==> config.mk <==
export PLATFORM = asap7
export DESIGN_NAME = uart_tx_arbiter
export DESIGN_NICKNAME = d
export VERILOG_FILES = /design/src/rtl/uart_tx_arbiter.sv
export SDC_FILE = /design/constraint.sdc
export NUM_CORES = 1
export LEC_CHECK = 0
export ABC_AREA = 1
export BUFFER_PORTS_ARGS = -buffer_cell BUFx4_ASAP7_75t_R
export CORE_ASPECT_RATIO = 0.6
export CORE_MARGIN = 1
export CORE_UTILIZATION = 40
export CORNER = TC
export CTS_CLUSTER_DIAMETER = 8
export CTS_CLUSTER_SIZE = 16
export DETAILED_ROUTE_END_ITERATION = 7
export GPL_ROUTABILITY_DRIVEN = 1
export PLACE_DENSITY = 0.71
export SYNTH_ARGS = -nofsm -noshare
export SYNTH_HDL_FRONTEND = slang
export SYNTH_SLANG_ARGS = --single-unit
==> constraint.sdc <==
# times in ps, capacitances in fF
create_clock -name clk -period 260 [get_ports clk]
set_input_delay 26 -clock clk [delete_from_list [all_inputs] [get_ports clk]]
set_output_delay 26 -clock clk [all_outputs]
set_load 1 [all_outputs]
==> src/rtl/uart_tx_arbiter.sv <==
// Packet-granular round-robin arbiter sharing one uart TX FIFO between NUM_REQ byte-stream
// clients, with an idle watchdog that reclaims the grant from a client stalled mid-packet.
module uart_tx_arbiter #(
    parameter int NUM_REQ      = 4,
    parameter int IDLE_TIMEOUT = 1024
) (
    input  logic                       clk,
    input  logic                       rst_n,
    input  logic [NUM_REQ-1:0]         req_valid,
    input  logic [8*NUM_REQ-1:0]       req_data,
    input  logic [NUM_REQ-1:0]         req_last,
    output logic [NUM_REQ-1:0]         req_ready,
    input  logic                       uart_tx_fifo_full,
    output logic                       uart_tx_start,
    output logic [7:0]                 uart_tx_data_in,
    output logic                       grant_valid,
    output logic [$clog2(NUM_REQ)-1:0] grant_id,
    output logic                       timeout_err,
    output logic [$clog2(NUM_REQ)-1:0] timeout_id
);

    localparam int ID_W  = $clog2(NUM_REQ);
    localparam int CNT_W = (IDLE_TIMEOUT > 1) ? $clog2(IDLE_TIMEOUT) : 1;
    localparam bit WD_EN = (IDLE_TIMEOUT > 0);

    localparam logic [CNT_W-1:0] CNT_LAST = CNT_W'((IDLE_TIMEOUT > 0) ? IDLE_TIMEOUT - 1 : 0);
    localparam logic [ID_W-1:0]  ID_LAST  = ID_W'(NUM_REQ - 1);

    localparam logic [0:0] ST_IDLE  = 1'b0;
    localparam logic [0:0] ST_GRANT = 1'b1;

    logic [0:0]       state_q,       state_d;
    logic [ID_W-1:0]  grant_id_q,    grant_id_d;
    logic [ID_W-1:0]  last_grant_q,  last_grant_d;
    logic [CNT_W-1:0] idle_cnt_q,    idle_cnt_d;
    logic             timeout_err_q, timeout_err_d;
    logic [ID_W-1:0]  timeout_id_q,  timeout_id_d;

    logic             g_valid;
    logic             g_last;
    logic [7:0]       g_data;
    logic             pick_found;
    logic [ID_W-1:0]  pick_id;

    // Signals of the currently granted client; everyone else is ignored.
    // NOTE: every always_comb output gets a default first so no path leaves it unassigned (no latch).
    always_comb begin
        g_valid = 1'b0;
        g_last  = 1'b0;
        g_data  = 8'h00;
        for (int i = 0; i < NUM_REQ; i++) begin
            if (grant_id_q == ID_W'(i)) begin
                g_valid = req_valid[i];
                g_last  = req_last[i];
                g_data  = req_data[8*i +: 8];
            end
        end
    end

    // Round-robin pick: first valid requester after last_grant, wrapping modulo NUM_REQ.
    always_comb begin : rr_pick
        int              cand;
        logic [ID_W-1:0] cand_id;
        pick_found = 1'b0;
        pick_id    = '0;
        cand       = 0;
        cand_id    = '0;
        for (int k = 1; k <= NUM_REQ; k++) begin
            cand    = (int'(last_grant_q) + k) % NUM_REQ;
            cand_id = ID_W'(cand);
            if (!pick_found && req_valid[cand_id]) begin
                pick_found = 1'b1;
                pick_id    = cand_id;
            end
        end
    end

    // Accept and push share one cycle, so a push never lands in a full FIFO.
    always_comb begin
        req_ready       = '0;
        uart_tx_start   = 1'b0;
        uart_tx_data_in = 8'h00;
        if (state_q == ST_GRANT) begin
            for (int i = 0; i < NUM_REQ; i++) begin
                req_ready[i] = (grant_id_q == ID_W'(i)) && !uart_tx_fifo_full;
            end
            uart_tx_start   = g_valid && !uart_tx_fifo_full;
            uart_tx_data_in = g_data;
        end
    end

    always_comb begin
        state_d       = state_q;
        grant_id_d    = grant_id_q;
        last_grant_d  = last_grant_q;
        idle_cnt_d    = idle_cnt_q;
        timeout_err_d = 1'b0;
        timeout_id_d  = timeout_id_q;

        case (state_q)
            ST_IDLE: begin
                if (pick_found) begin
                    state_d    = ST_GRANT;
                    grant_id_d = pick_id;
                    idle_cnt_d = '0;
                end
            end
            ST_GRANT: begin
                if (uart_tx_start && g_last) begin
                    state_d      = ST_IDLE;
                    last_grant_d = grant_id_q;
                    idle_cnt_d   = '0;
                end else if (g_valid) begin
                    idle_cnt_d = '0;
                end else if (WD_EN && !uart_tx_fifo_full) begin
                    // A full FIFO holds the count: back-pressure is never the client's stall.
                    if (idle_cnt_q == CNT_LAST) begin
                        state_d       = ST_IDLE;
                        last_grant_d  = grant_id_q;
                        idle_cnt_d    = '0;
                        timeout_err_d = 1'b1;
                        timeout_id_d  = grant_id_q;
                    end else begin
                        idle_cnt_d = idle_cnt_q + 1'b1;
                    end
                end
            end
            default: begin
                state_d = ST_IDLE;
            end
        endcase
    end

    // NOTE: sequential state uses non-blocking assignments so all registers update together.
    always_ff @(posedge clk or negedge rst_n) begin
        if (!rst_n) begin
            state_q       <= ST_IDLE;
            grant_id_q    <= '0;
            last_grant_q  <= ID_LAST;
            idle_cnt_q    <= '0;
            timeout_err_q <= 1'b0;
            timeout_id_q  <= '0;
        end else begin
            state_q       <= state_d;
            grant_id_q    <= grant_id_d;
            last_grant_q  <= last_grant_d;
            idle_cnt_q    <= idle_cnt_d;
            timeout_err_q <= timeout_err_d;
            timeout_id_q  <= timeout_id_d;
        end
    end

    assign grant_valid = (state_q == ST_GRANT);
    assign grant_id    = grant_id_q;
    assign timeout_err = timeout_err_q;
    assign timeout_id  = timeout_id_q;

endmodule

==> key figures, run 1 <==
Setup path
  • Crit Reg-Reg Endpoint: idle_cnt_q[9]
  • Reg2reg setup slack: -25 ps
  • Req. time, crit path: roughly 230 ps
  • Worst R2R Start: grant_id[0]
  • WP data arrival: 265 ps
  • CP max FO: 6
  • Crit Path Category: register to primary output
  • CP startpoint kind: register
  • Worst setup EP type: primary output
  • CP Launch Point: grant_id[0]
  • Worst-case reg-to-reg path depth: 12

Global route
  • Pin count of the biggest net entering global routing: 19
  • GRT Overall Usage: 0.07468
  • First-pass GRT wire length: 1065 µm
  • Vias in the first global route: roughly 2300
  • Grt ovf: 0

Timing
  • Final Hold Viols: 0
  • Fin crit period: 291.1 ps
  • Max-slew violations: 0
  • TNS Setup: -555.3 ps
  • Fmax: between 3 and 4 GHz
  • RSZ-0062 raised after global routing: true
  • Actual slew at the worst max-slew pin: 84.45 ps
  • # setup viols final: 27
  • Min Hold Slack: 17.77 ps
  • Worst slew margin: 0.7361
  • Final Cycle Share: 1.119
  • Final WS setup: -31.06 ps
  • Clock skew: between 2 and 3 ps

Place
  • I/O Buffers: 61
  • Detailed placement HPWL: 542.6 µm
  • Global placement routability congestion: 0.5365

Synthesis
  • Post-synth top area cell: DFFASRHQNx1
  • Register bit total from synthesis: 18
  • Mean Syn Cell Area: 0.1295 µm²
  • Syn Inst Count: 222
  • Most area-consuming cells after synthesis: DFFASRHQNx1 (24%), OAI21x1 (11%), NAND2x1 (9.4%)
  • Warnings from Yosys: 1
  • Area share of the largest cell type after synthesis: 0.2373
  • Sequential share of the synthesized area: 0.2373
  • Yosys cell types: 29
  • Synth Cell Area: roughly 29 µm²

Route
  • Avg WL per Cell: 1.623 µm
  • Drt drc: 0
  • Wire length on M3: between 200 and 300 µm
  • Final WL: between 600 and 700 µm
  • DRT iter0 DRCs: 39
  • DR vias: 2379
  • TritonRoute pass-1 iters: 2
  • Routed M2 length: roughly 270 µm
  • Top layer in use: M5
  • M4 WL: around 53 µm
  • DR vias/cell: between 5 and 6
  • Post-route ant nets: 0

Power and ir drop
  • Net switching power: 444.4 µW
  • Leak: 39.67 nW
  • Power Density: 22490 nW/µm²
  • Combinational share of power: 0.839
  • Internal power: 539.8 µW
  • Reg power frac: 0.100
  • Max VDD drop: 7.926 mV
  • Tot Pwr: 984.3 µW
  • Clock network fraction of total power: 0.061
  • Switching portion of total power: 0.4515

CTS
  • Max Root-Sink Buffers: 2
  • CTS tree: done
  • Worst-path clk slew: between 20 and 25 ps
  • Latest clock arrival within the worst-skew pair: 52 ps
  • CTS buffer count: 3
  • H-tree Lvls: 1
  • Root Buffer Master: BUFx4
  • Clk sinks: 18

Final layout
  • Most frequent cells in the layout: BUFx4 (53), BUFx3 (38), INVx1 (30), BUFx6f (28)
  • N_diodes: 0
  • Share of layout cells above drive strength 1: 0.5239
  • Most common cell after layout, fill and taps aside: BUFx4
  • Register area: 6.823 µm²
  • NumNets Final: 399
  • Number of fill cells: 375
  • Area Growth Syn to Fin: 52.23%
  • Multi-input gate area: 19.44 µm²

Status
  • Failing checks: setup timing
  • Outcome: complete, but fails checks

Floorplanning
  • DIE HEIGHT: 8.567 µm
  • Die ar.: between 100 and 150 µm²
  • Die X: around 13 µm
  • # rows: 24
  • Initial Utilization: 0.4068
  • Core Footprint: just over 70 µm²
  • Top Ports: 62

Flow run
  • Max-Cap Viols: 0

Worst hold path
  • Hold WC Path Type: input port to asynchronous set/reset pin
[power groups by stage]
stage	registers, mW	clock network [mW]	logic [mW]
after detailed placement	0.0985	0	0.693
final	0.0989	0.0596	0.826
after global routing	0.100	0.0632	0.861
after floorplan	0.0967	0	0.484
after CTS	0.0970	0.0606	0.782
after global placement	0.0985	0	0.690
[worst max path at each step]
stage,to,cells past startpoint,slack (ps)
after floorplan,idle_cnt_q[1],7,0.4
after global placement,last_grant_q[0],11,-3
after detailed placement,grant_id[0],9,-4
after CTS,uart_tx_start,10,-33
after global routing,uart_tx_data_in[1],8,-40
final,uart_tx_data_in[4],8,-31
[worst max-delay path, stage by stage (launching register included)]
cell	delay (ps)
DFFASRHQNx1	62
BUFx6f	26
INVx6	8
BUFx6f	15
NOR2x2	13
BUFx6f	22
AO22x2	25
OA21x2	25
BUFx6f	17
[synth_stat cells (all sizes together)]
cell type  count
INV           38
NAND2         34
AOI21         14
AND2           9
NOR2          19
AO21           2
DFFASRHQN     18
TIEHI          1
OA21           8
NAND3         13
XOR2           9
OAI21         26
AO22          16
OR2            1
NOR3           6
BUF            8
[cell type report]
cell class                      count  area share
Inverter                           38     0.04464
Tie cell                           18     0.01799
Timing Repair Buffer              120      0.2945
Tap cell                           48     0.03198
Multi-Input combinational cell    157      0.4440
Sequential cell                    18      0.1559
Clock buffer                        4     0.01099
[per-stage QoR]
stage	util	cells	setup WS [ps]	cell area (µm²)
floorplan	-	239	0.3769	29.47
global placement	0.5639	380	-3.110	39.86
detailed placement	0.5639	380	-3.578	39.86
CTS	0.6005	396	-33.48	42.44
global route	0.6192	403	-39.57	43.77
finish	0.6192	403	-31.06	43.77
[layer usage]
layer | vias up | track usage
M7 | - | 0
M6 | 0 | 0
M5 | 0 | 0.02735
M4 | 59 | 0.02179
M3 | 121 | 0.1304
M2 | 1235 | 0.1866
M1 | 964 | -
[flip-flops by register name (all words and copies together) (netlist names)]
register / flops
grant_id: 2
last_grant_q: 2
timeout_err: 1
grant_valid: 1
timeout_id: 2
idle_cnt_q: 10
[logic make-up after synthesis]
kind of cell | synth area share
AOI/OAI and AO/OA | 0.2698
xor gates and xnor gates | 0.05020
buffers and inverters | 0.1121
DFF | 0.2373
other | 0.001521
and+or+nand+nor | 0.3291
[timing repair]
item	CTS	global route
setup buffers	10	6
hold buffers	2	0
endpoints found under the hold margin	18	0
pin swaps	35	25
endpoints found under the setup margin	13	30
gates cloned	1	1
gates resized for setup	38	17
(Power assumes the default switching activity.)
==> inputs of run 2 (changes only) <==
PLACE_DENSITY = 0.69   (was 0.71)
SKIP_CTS_REPAIR_TIMING = 1   (was not set)
clock period = 350 ps   (was 260 ps; I/O delays follow)
==> run 2 against run 1 <==
The run now ends clean. Clock power shrank 44%. Register-to-register slack gained 75 ps. Global-route usage fell by 0.68 points. Combinational power decreased by 47%. First-iteration DRC count fell by 13%. Via count shrank 8.7%. Highest routed layer unchanged.
==> key figures, run 2 (synthesized netlist as in run 1, its figures left out) <==
Setup path
  • Worst setup EP type: primary output
  • Critical path's top delay family: buffers and inverters
  • CP startpoint kind: register
  • Slowest stage cell, crit path: DFFASRHQNx1
  • CP Cell Sequence: INVx1 -> OA21x2 -> BUFx4
  • WP data arrival: 287 ps (+22 ps)
  • CP bufs+invs: 2 (-3)
  • CP max FO: 13 (+7)
  • Req. time, crit path: 315 ps (+81 ps)
  • Crit Path Category: register to primary output
  • Critical path's largest stage delay: 97 ps (+36 ps)

Floorplanning
  • Die X: 12.95 µm (unchanged)
  • DIE HEIGHT: 8.567 µm (unchanged)
  • Core Footprint: 70.68 µm² (unchanged)
  • # rows: 24 (unchanged)
  • Die ar.: 110.9 µm² (unchanged)
  • Initial Utilization: 0.4068 (unchanged)
  • Top Ports: 62 (unchanged)

Route
  • Drt drc: 0 (unchanged)
  • DRT iter0 DRCs: 34 (-13%)
  • DR vias/cell: 6.188 (+4.8%)
  • Avg WL per Cell: 1.718 µm (+5.9%)
  • Final WL: 603 µm (-7.8%)
  • TritonRoute pass-1 iters: 3 (+1)
  • Post-route ant nets: 0 (unchanged)
  • DR vias: 2172 (-8.7%)

Global route
  • Grt ovf: 0 (unchanged)
  • GRT Overall Usage: 0.06791 (-0.006766)
  • First-pass GRT wire length: 967 µm (-9.2%)
  • Vias in the first global route: 2004 (-13%)
  • Pin count of the biggest net entering global routing: 19 (unchanged)

Power and ir drop
  • Max VDD drop: 4.922 mV (-38%)
  • Power Density: 14720 nW/µm² (-35%)
  • Leak: 28.50 nW (-28%)
  • Tot Pwr: 542.8 µW (-45%)

Place
  • Global placement routability congestion: 0.5409 (+0.82%)
  • I/O Buffers: 61 (unchanged)
  • Placed Cells: 345 (-9.2%)
  • Detailed placement HPWL: 500.8 µm (-7.7%)
  • Pre-CTS setup slack: 46.35 ps (+49.93 ps)
  • Placed cell area: 36.28 µm² (-9.0%)

Timing
  • Actual slew at the worst max-slew pin: 112.4 ps (+27.94 ps)
  • TNS Setup: 0 ps (+555.3 ps)
  • Worst slew margin: 0.6488 (-0.08733)
  • # setup viols final: 0 (-100%)
  • Clock skew: 2.576 ps (-0.3239 ps)
  • RSZ-0062 raised after global routing: false
  • Max-slew violations: 0 (unchanged)
  • Final WS setup: 27.52 ps (+58.57 ps)
  • Final Hold Viols: 0 (unchanged)
  • Fin crit period: ~320 ps
  • Min Hold Slack: 0.4007 ps (-17.37 ps)
  • Fmax: 3.101 GHz
  • Final Cycle Share: 0.9214

CTS
  • CTS buffer count: 3 (unchanged)
  • Max Root-Sink Buffers: 2 (unchanged)
  • Root Buffer Master: BUFx4
  • Clk sinks: 18 (unchanged)
  • CTS tree: done
  • Worst-path clk slew: 20 ps (about the same)
  • H-tree Lvls: 1 (unchanged)
  • Latest clock arrival within the worst-skew pair: 51 ps (about the same)

Worst hold path
  • Hold WC Path Type: input port to asynchronous set/reset pin

Final layout
  • N_diodes: 0 (unchanged)
  • Largest Register: idle_cnt_q
  • Most common cell after layout, fill and taps aside: BUFx4
  • Number of fill cells: 400 (+6.7%)
  • Design area: 36.89 µm² (-16%)
  • Register area: 6.823 µm² (unchanged)
  • Most frequent cells in the layout: BUFx4 (64), INVx1 (31), NAND2x1 (31), OAI21x1 (26)
  • Share of layout cells above drive strength 1: 0.3894 (-0.1345)
  • Area Growth Syn to Fin: 28.30%
  • Max reg flops: 10 (unchanged)
  • Core Util, Final: 0.5219 (-0.09736)
  • NumNets Final: 348 (-13%)
  • Multi-input gate area: 18.66 µm² (-4.0%)
  • Finished Layout Cells: 351 (-13%)

Status
  • Outcome: finished, final reports clean

Flow run
  • Max-Cap Viols: 0 (unchanged)
[run 2: report_power, final]
part           switching, mW  internal [mW]  leakage (nW)  total (mW)
Sequential            0.0140         0.0608          2.76      0.0748
Combinational          0.252          0.182          25.4       0.434
Clock                 0.0180         0.0156         0.358      0.0336
Total                  0.284          0.259          28.5       0.543
[run 2: cell type report]
| cell class | count | area share |
|---|---|---|
| multi-input combinational | 157 | 0.5059 |
| clock buffer | 3 | 0.008300 |
| tie | 18 | 0.02134 |
| inverter | 38 | 0.05257 |
| tap | 48 | 0.03794 |
| sequential | 18 | 0.1850 |
| timing repair buffer | 69 | 0.1889 |
[run 2: metal layers]
layer | vias to the layer above | wire [µm] | track usage
M7 | - | 0 | 0
M6 | 0 | 0 | 0
M5 | 0 | 40 | 0.02439
M4 | 57 | 54 | 0.02179
M3 | 120 | 252 | 0.1153
M2 | 1133 | 255 | 0.1721
M1 | 862 | - | -
[run 2: path summary, 6_finish.rpt]
path	startpoint	slack, ps	cells past startpoint	end
setup / recovery	grant_valid	28	3	uart_tx_data_in[1]
hold / removal	rst_n	0.4	2	grant_id[1]
setup reg to reg	grant_valid	50	4	idle_cnt_q[2]
hold reg to reg	timeout_id[1]	72	3	timeout_id[1]
max in group asynchronous	rst_n	311	2	last_grant_q[0]
min in group clk	uart_tx_fifo_full	29	4	timeout_err
==> inputs of run 3 (changes only) <==
ABC_AREA = not set   (was 1)
PLACE_DENSITY = 0.7   (was 0.69)
==> run 3 against run 2 <==
Area after synthesis shrank 13%. Final cell count decreased by 6.3%. Largest cell class unchanged. Sequential power down 3.3%.
==> key figures, run 3 <==
Status
  • Outcome: finished, final reports clean

Setup path
  • Crit Reg-Reg Endpoint: idle_cnt_q[1]
  • WP data arrival: 300 ps (+12 ps)
  • Reg2reg setup slack: 44 ps (-6 ps)
  • Worst R2R Start: idle_cnt_q[4]
  • Worst-case reg-to-reg path depth: 5 (+1)
  • CP Launch Point: grant_id[1]
  • End point of the critical path: uart_tx_start
  • Req. time, crit path: 315 ps (about the same)
  • CP startpoint kind: register
  • Crit Path Category: register to primary output
  • CP max FO: 26 (+13)
  • Worst setup EP type: primary output

Final layout
  • Share of layout cells above drive strength 1: 0.4877 (+0.09828)
  • Largest Register: idle_cnt_q
  • N_diodes: 0 (unchanged)
  • Finished Layout Cells: 329 (-6.3%)
  • Most frequent cells in the layout: BUFx4 (61), AO21x1 (28), AND2x2 (26), INVx1 (24)
  • Area Growth Syn to Fin: 33.06%
  • Number of fill cells: 331 (-17%)
  • Most common cell after layout, fill and taps aside: BUFx4
  • Max reg flops: 10 (unchanged)
  • Multi-input gate area: 15.88 µm² (-15%)
  • Register area: 6.823 µm² (unchanged)
  • NumNets Final: 329 (-5.5%)

Timing
  • Worst slew margin: 0.6746 (+0.02580)
  • Clock skew: 3.536 ps (+0.9605 ps)
  • Final Hold Viols: 0 (unchanged)
  • Actual slew at the worst max-slew pin: 104.1 ps (-8.257 ps)
  • TNS Setup: 0 ps (unchanged)
  • Final Cycle Share: 0.9559 (+0.03452)
  • Max-slew violations: 0 (unchanged)
  • Fin crit period: 334.6 ps (+12.08 ps)
  • RSZ-0062 raised after global routing: false
  • # setup viols final: 0 (unchanged)
  • Fmax: 2.989 GHz (-3.6%)

Power and ir drop
  • Power Density: 13750 nW/µm² (-6.5%)
  • Tot Pwr: 459.2 µW (-15%)
  • Max VDD drop: 6.314 mV (+28%)
  • Leak: 26.79 nW (-6.0%)

CTS
  • Max Root-Sink Buffers: 2 (unchanged)
  • Latest clock arrival within the worst-skew pair: 45 ps (-5 ps)
  • Worst-path clk slew: 32 ps (+12 ps)
  • Root Buffer Master: BUFx2
  • CTS tree: done
  • CTS buffer count: 3 (unchanged)
  • Clk sinks: 18 (unchanged)
  • H-tree Lvls: 1 (unchanged)

Floorplanning
  • Die X: 12.23 µm (-5.6%)
  • Initial Utilization: 0.4161 (+0.009331)
  • Top Ports: 62 (unchanged)
  • Core Footprint: 60.30 µm² (-15%)
  • # rows: 22 (-8.3%)
  • DIE HEIGHT: 8.135 µm (-5.0%)
  • Die ar.: 99.45 µm² (-10%)

Route
  • Final WL: 610 µm (+1.2%)
  • Drt drc: 0 (unchanged)
  • Post-route ant nets: 0 (unchanged)
  • DR vias/cell: 6.809 (+10%)
  • TritonRoute pass-1 iters: 2 (-1)
  • Avg WL per Cell: 1.854 µm (+7.9%)
  • DRT iter0 DRCs: 23 (-32%)
  • DR vias: 2240 (+3.1%)

Synthesis
  • Register bit total from synthesis: 18 (unchanged)
  • Warnings from Yosys: 1 (unchanged)
  • Synth Cell Area: 25.09 µm² (-13%)
  • Sequential share of the synthesized area: 0.2719 (+0.03461)
  • Post-synth top area cell: DFFASRHQNx1
  • Mean Syn Cell Area: 0.1201 µm² (-7.3%)
  • Syn Inst Count: 209 (-5.9%)
  • Top-count cell post-synth: AO21x1
  • Post-synth top cells: AO21x1 (28), AND2x2 (26), INVx1 (24)
  • Top FF cell, synth: DFFASRHQNx1
  • Ys async rst share: 1.000 (unchanged)
  • Most area-consuming cells after synthesis: DFFASRHQNx1 (27%), AO21x1 (9.8%), AND2x2 (9.1%)
  • Area share of the largest cell type after synthesis: 0.2719 (+0.03461)
  • Yosys cell types: 28 (-3.4%)

Place
  • Detailed placement HPWL: 489 µm (-2.4%)
  • Placed Cells: 323 (-6.4%)
  • I/O Buffers: 61 (unchanged)
  • Global placement routability congestion: 0.5341 (-1.3%)

Worst hold path
  • Hold WC Path Type: input port to asynchronous set/reset pin

Global route
  • Vias in the first global route: 2056 (+2.6%)
  • First-pass GRT wire length: 958 µm (-0.93%)
  • Grt ovf: 0 (unchanged)
  • Pin count of the biggest net entering global routing: 27 (+8)
  • GRT Overall Usage: 0.07364 (+0.005723)

Flow run
  • Max-Cap Viols: 0 (unchanged)
run 3: stage by stage:
stage / area, µm² / hold WS, ps / setup slack [ps] / utilization
2_1_floorplan: 25.84 / 8.332 / 50.52 / -
3_3_place_gp: 32.79 / 44.83 / 53.30 / 0.5438
3_5_place_dp: 32.79 / 45.07 / 49.75 / 0.5438
4_1_cts: 33.18 / -10.90 / 3.085 / 0.5503
5_1_grt: 33.39 / 3.264 / 5.537 / 0.5537
6_report: 33.39 / 3.872 / 15.43 / 0.5537
run 3: worst min path at each step:
stage                     startpoint              end  cells past startpoint
final                          rst_n    timeout_id[0]                      2
after global placement         rst_n    idle_cnt_q[0]                      1
after floorplan                rst_n  last_grant_q[0]                      0
after CTS                      rst_n    timeout_id[0]                      1
after detailed placement       rst_n    timeout_id[0]                      1
after global routing           rst_n      timeout_err                      2
run 3: cell type report:
cell class,instances,share of cell area
Multi-Input combinational cell,150,0.4755
Sequential cell,18,0.2044
Clock buffer,4,0.01179
Tap cell,44,0.03843
Tie cell,18,0.02358
Inverter,24,0.03144
Timing Repair Buffer,71,0.2148
run 3: cells by family after synthesis:
| family | count (synthesis) | share of synthesized area |
|---|---|---|
| AOI/OAI and AO/OA | 74 | 0.3498 |
| and+or+nand+nor | 76 | 0.2824 |
| DFF | 18 | 0.2719 |
| buffers and inverters | 40 | 0.09413 |
| other | 1 | 0.001743 |
run 3: power breakdown:
group	leakage, nW	internal (mW)	switching (mW)
Sequential	2.80	0.0593	0.0130
Combinational	23.5	0.191	0.159
Clock	0.443	0.0184	0.0193
run 3: worst max-delay path: stages, from the launching register on:
cell and delay (ps):
DFFASRHQNx1 78, BUFx6f 35, AND2x2 33, AO211x2 31, AND3x2 40, BUFx4 30
run 3: per-layer routing:
layer / wire length [µm] / vias up / part of all wire / GRT usage
M3: 257 / 156 / 0.42 / 0.1273
M1: - / 872 / - / -
M5: 32 / 0 / 0.052 / 0.02460
M7: 0 / - / 0 / 0
M2: 254 / 1161 / 0.42 / 0.1847
M4: 66 / 51 / 0.11 / 0.02496
M6: 0 / 0 / 0 / 0
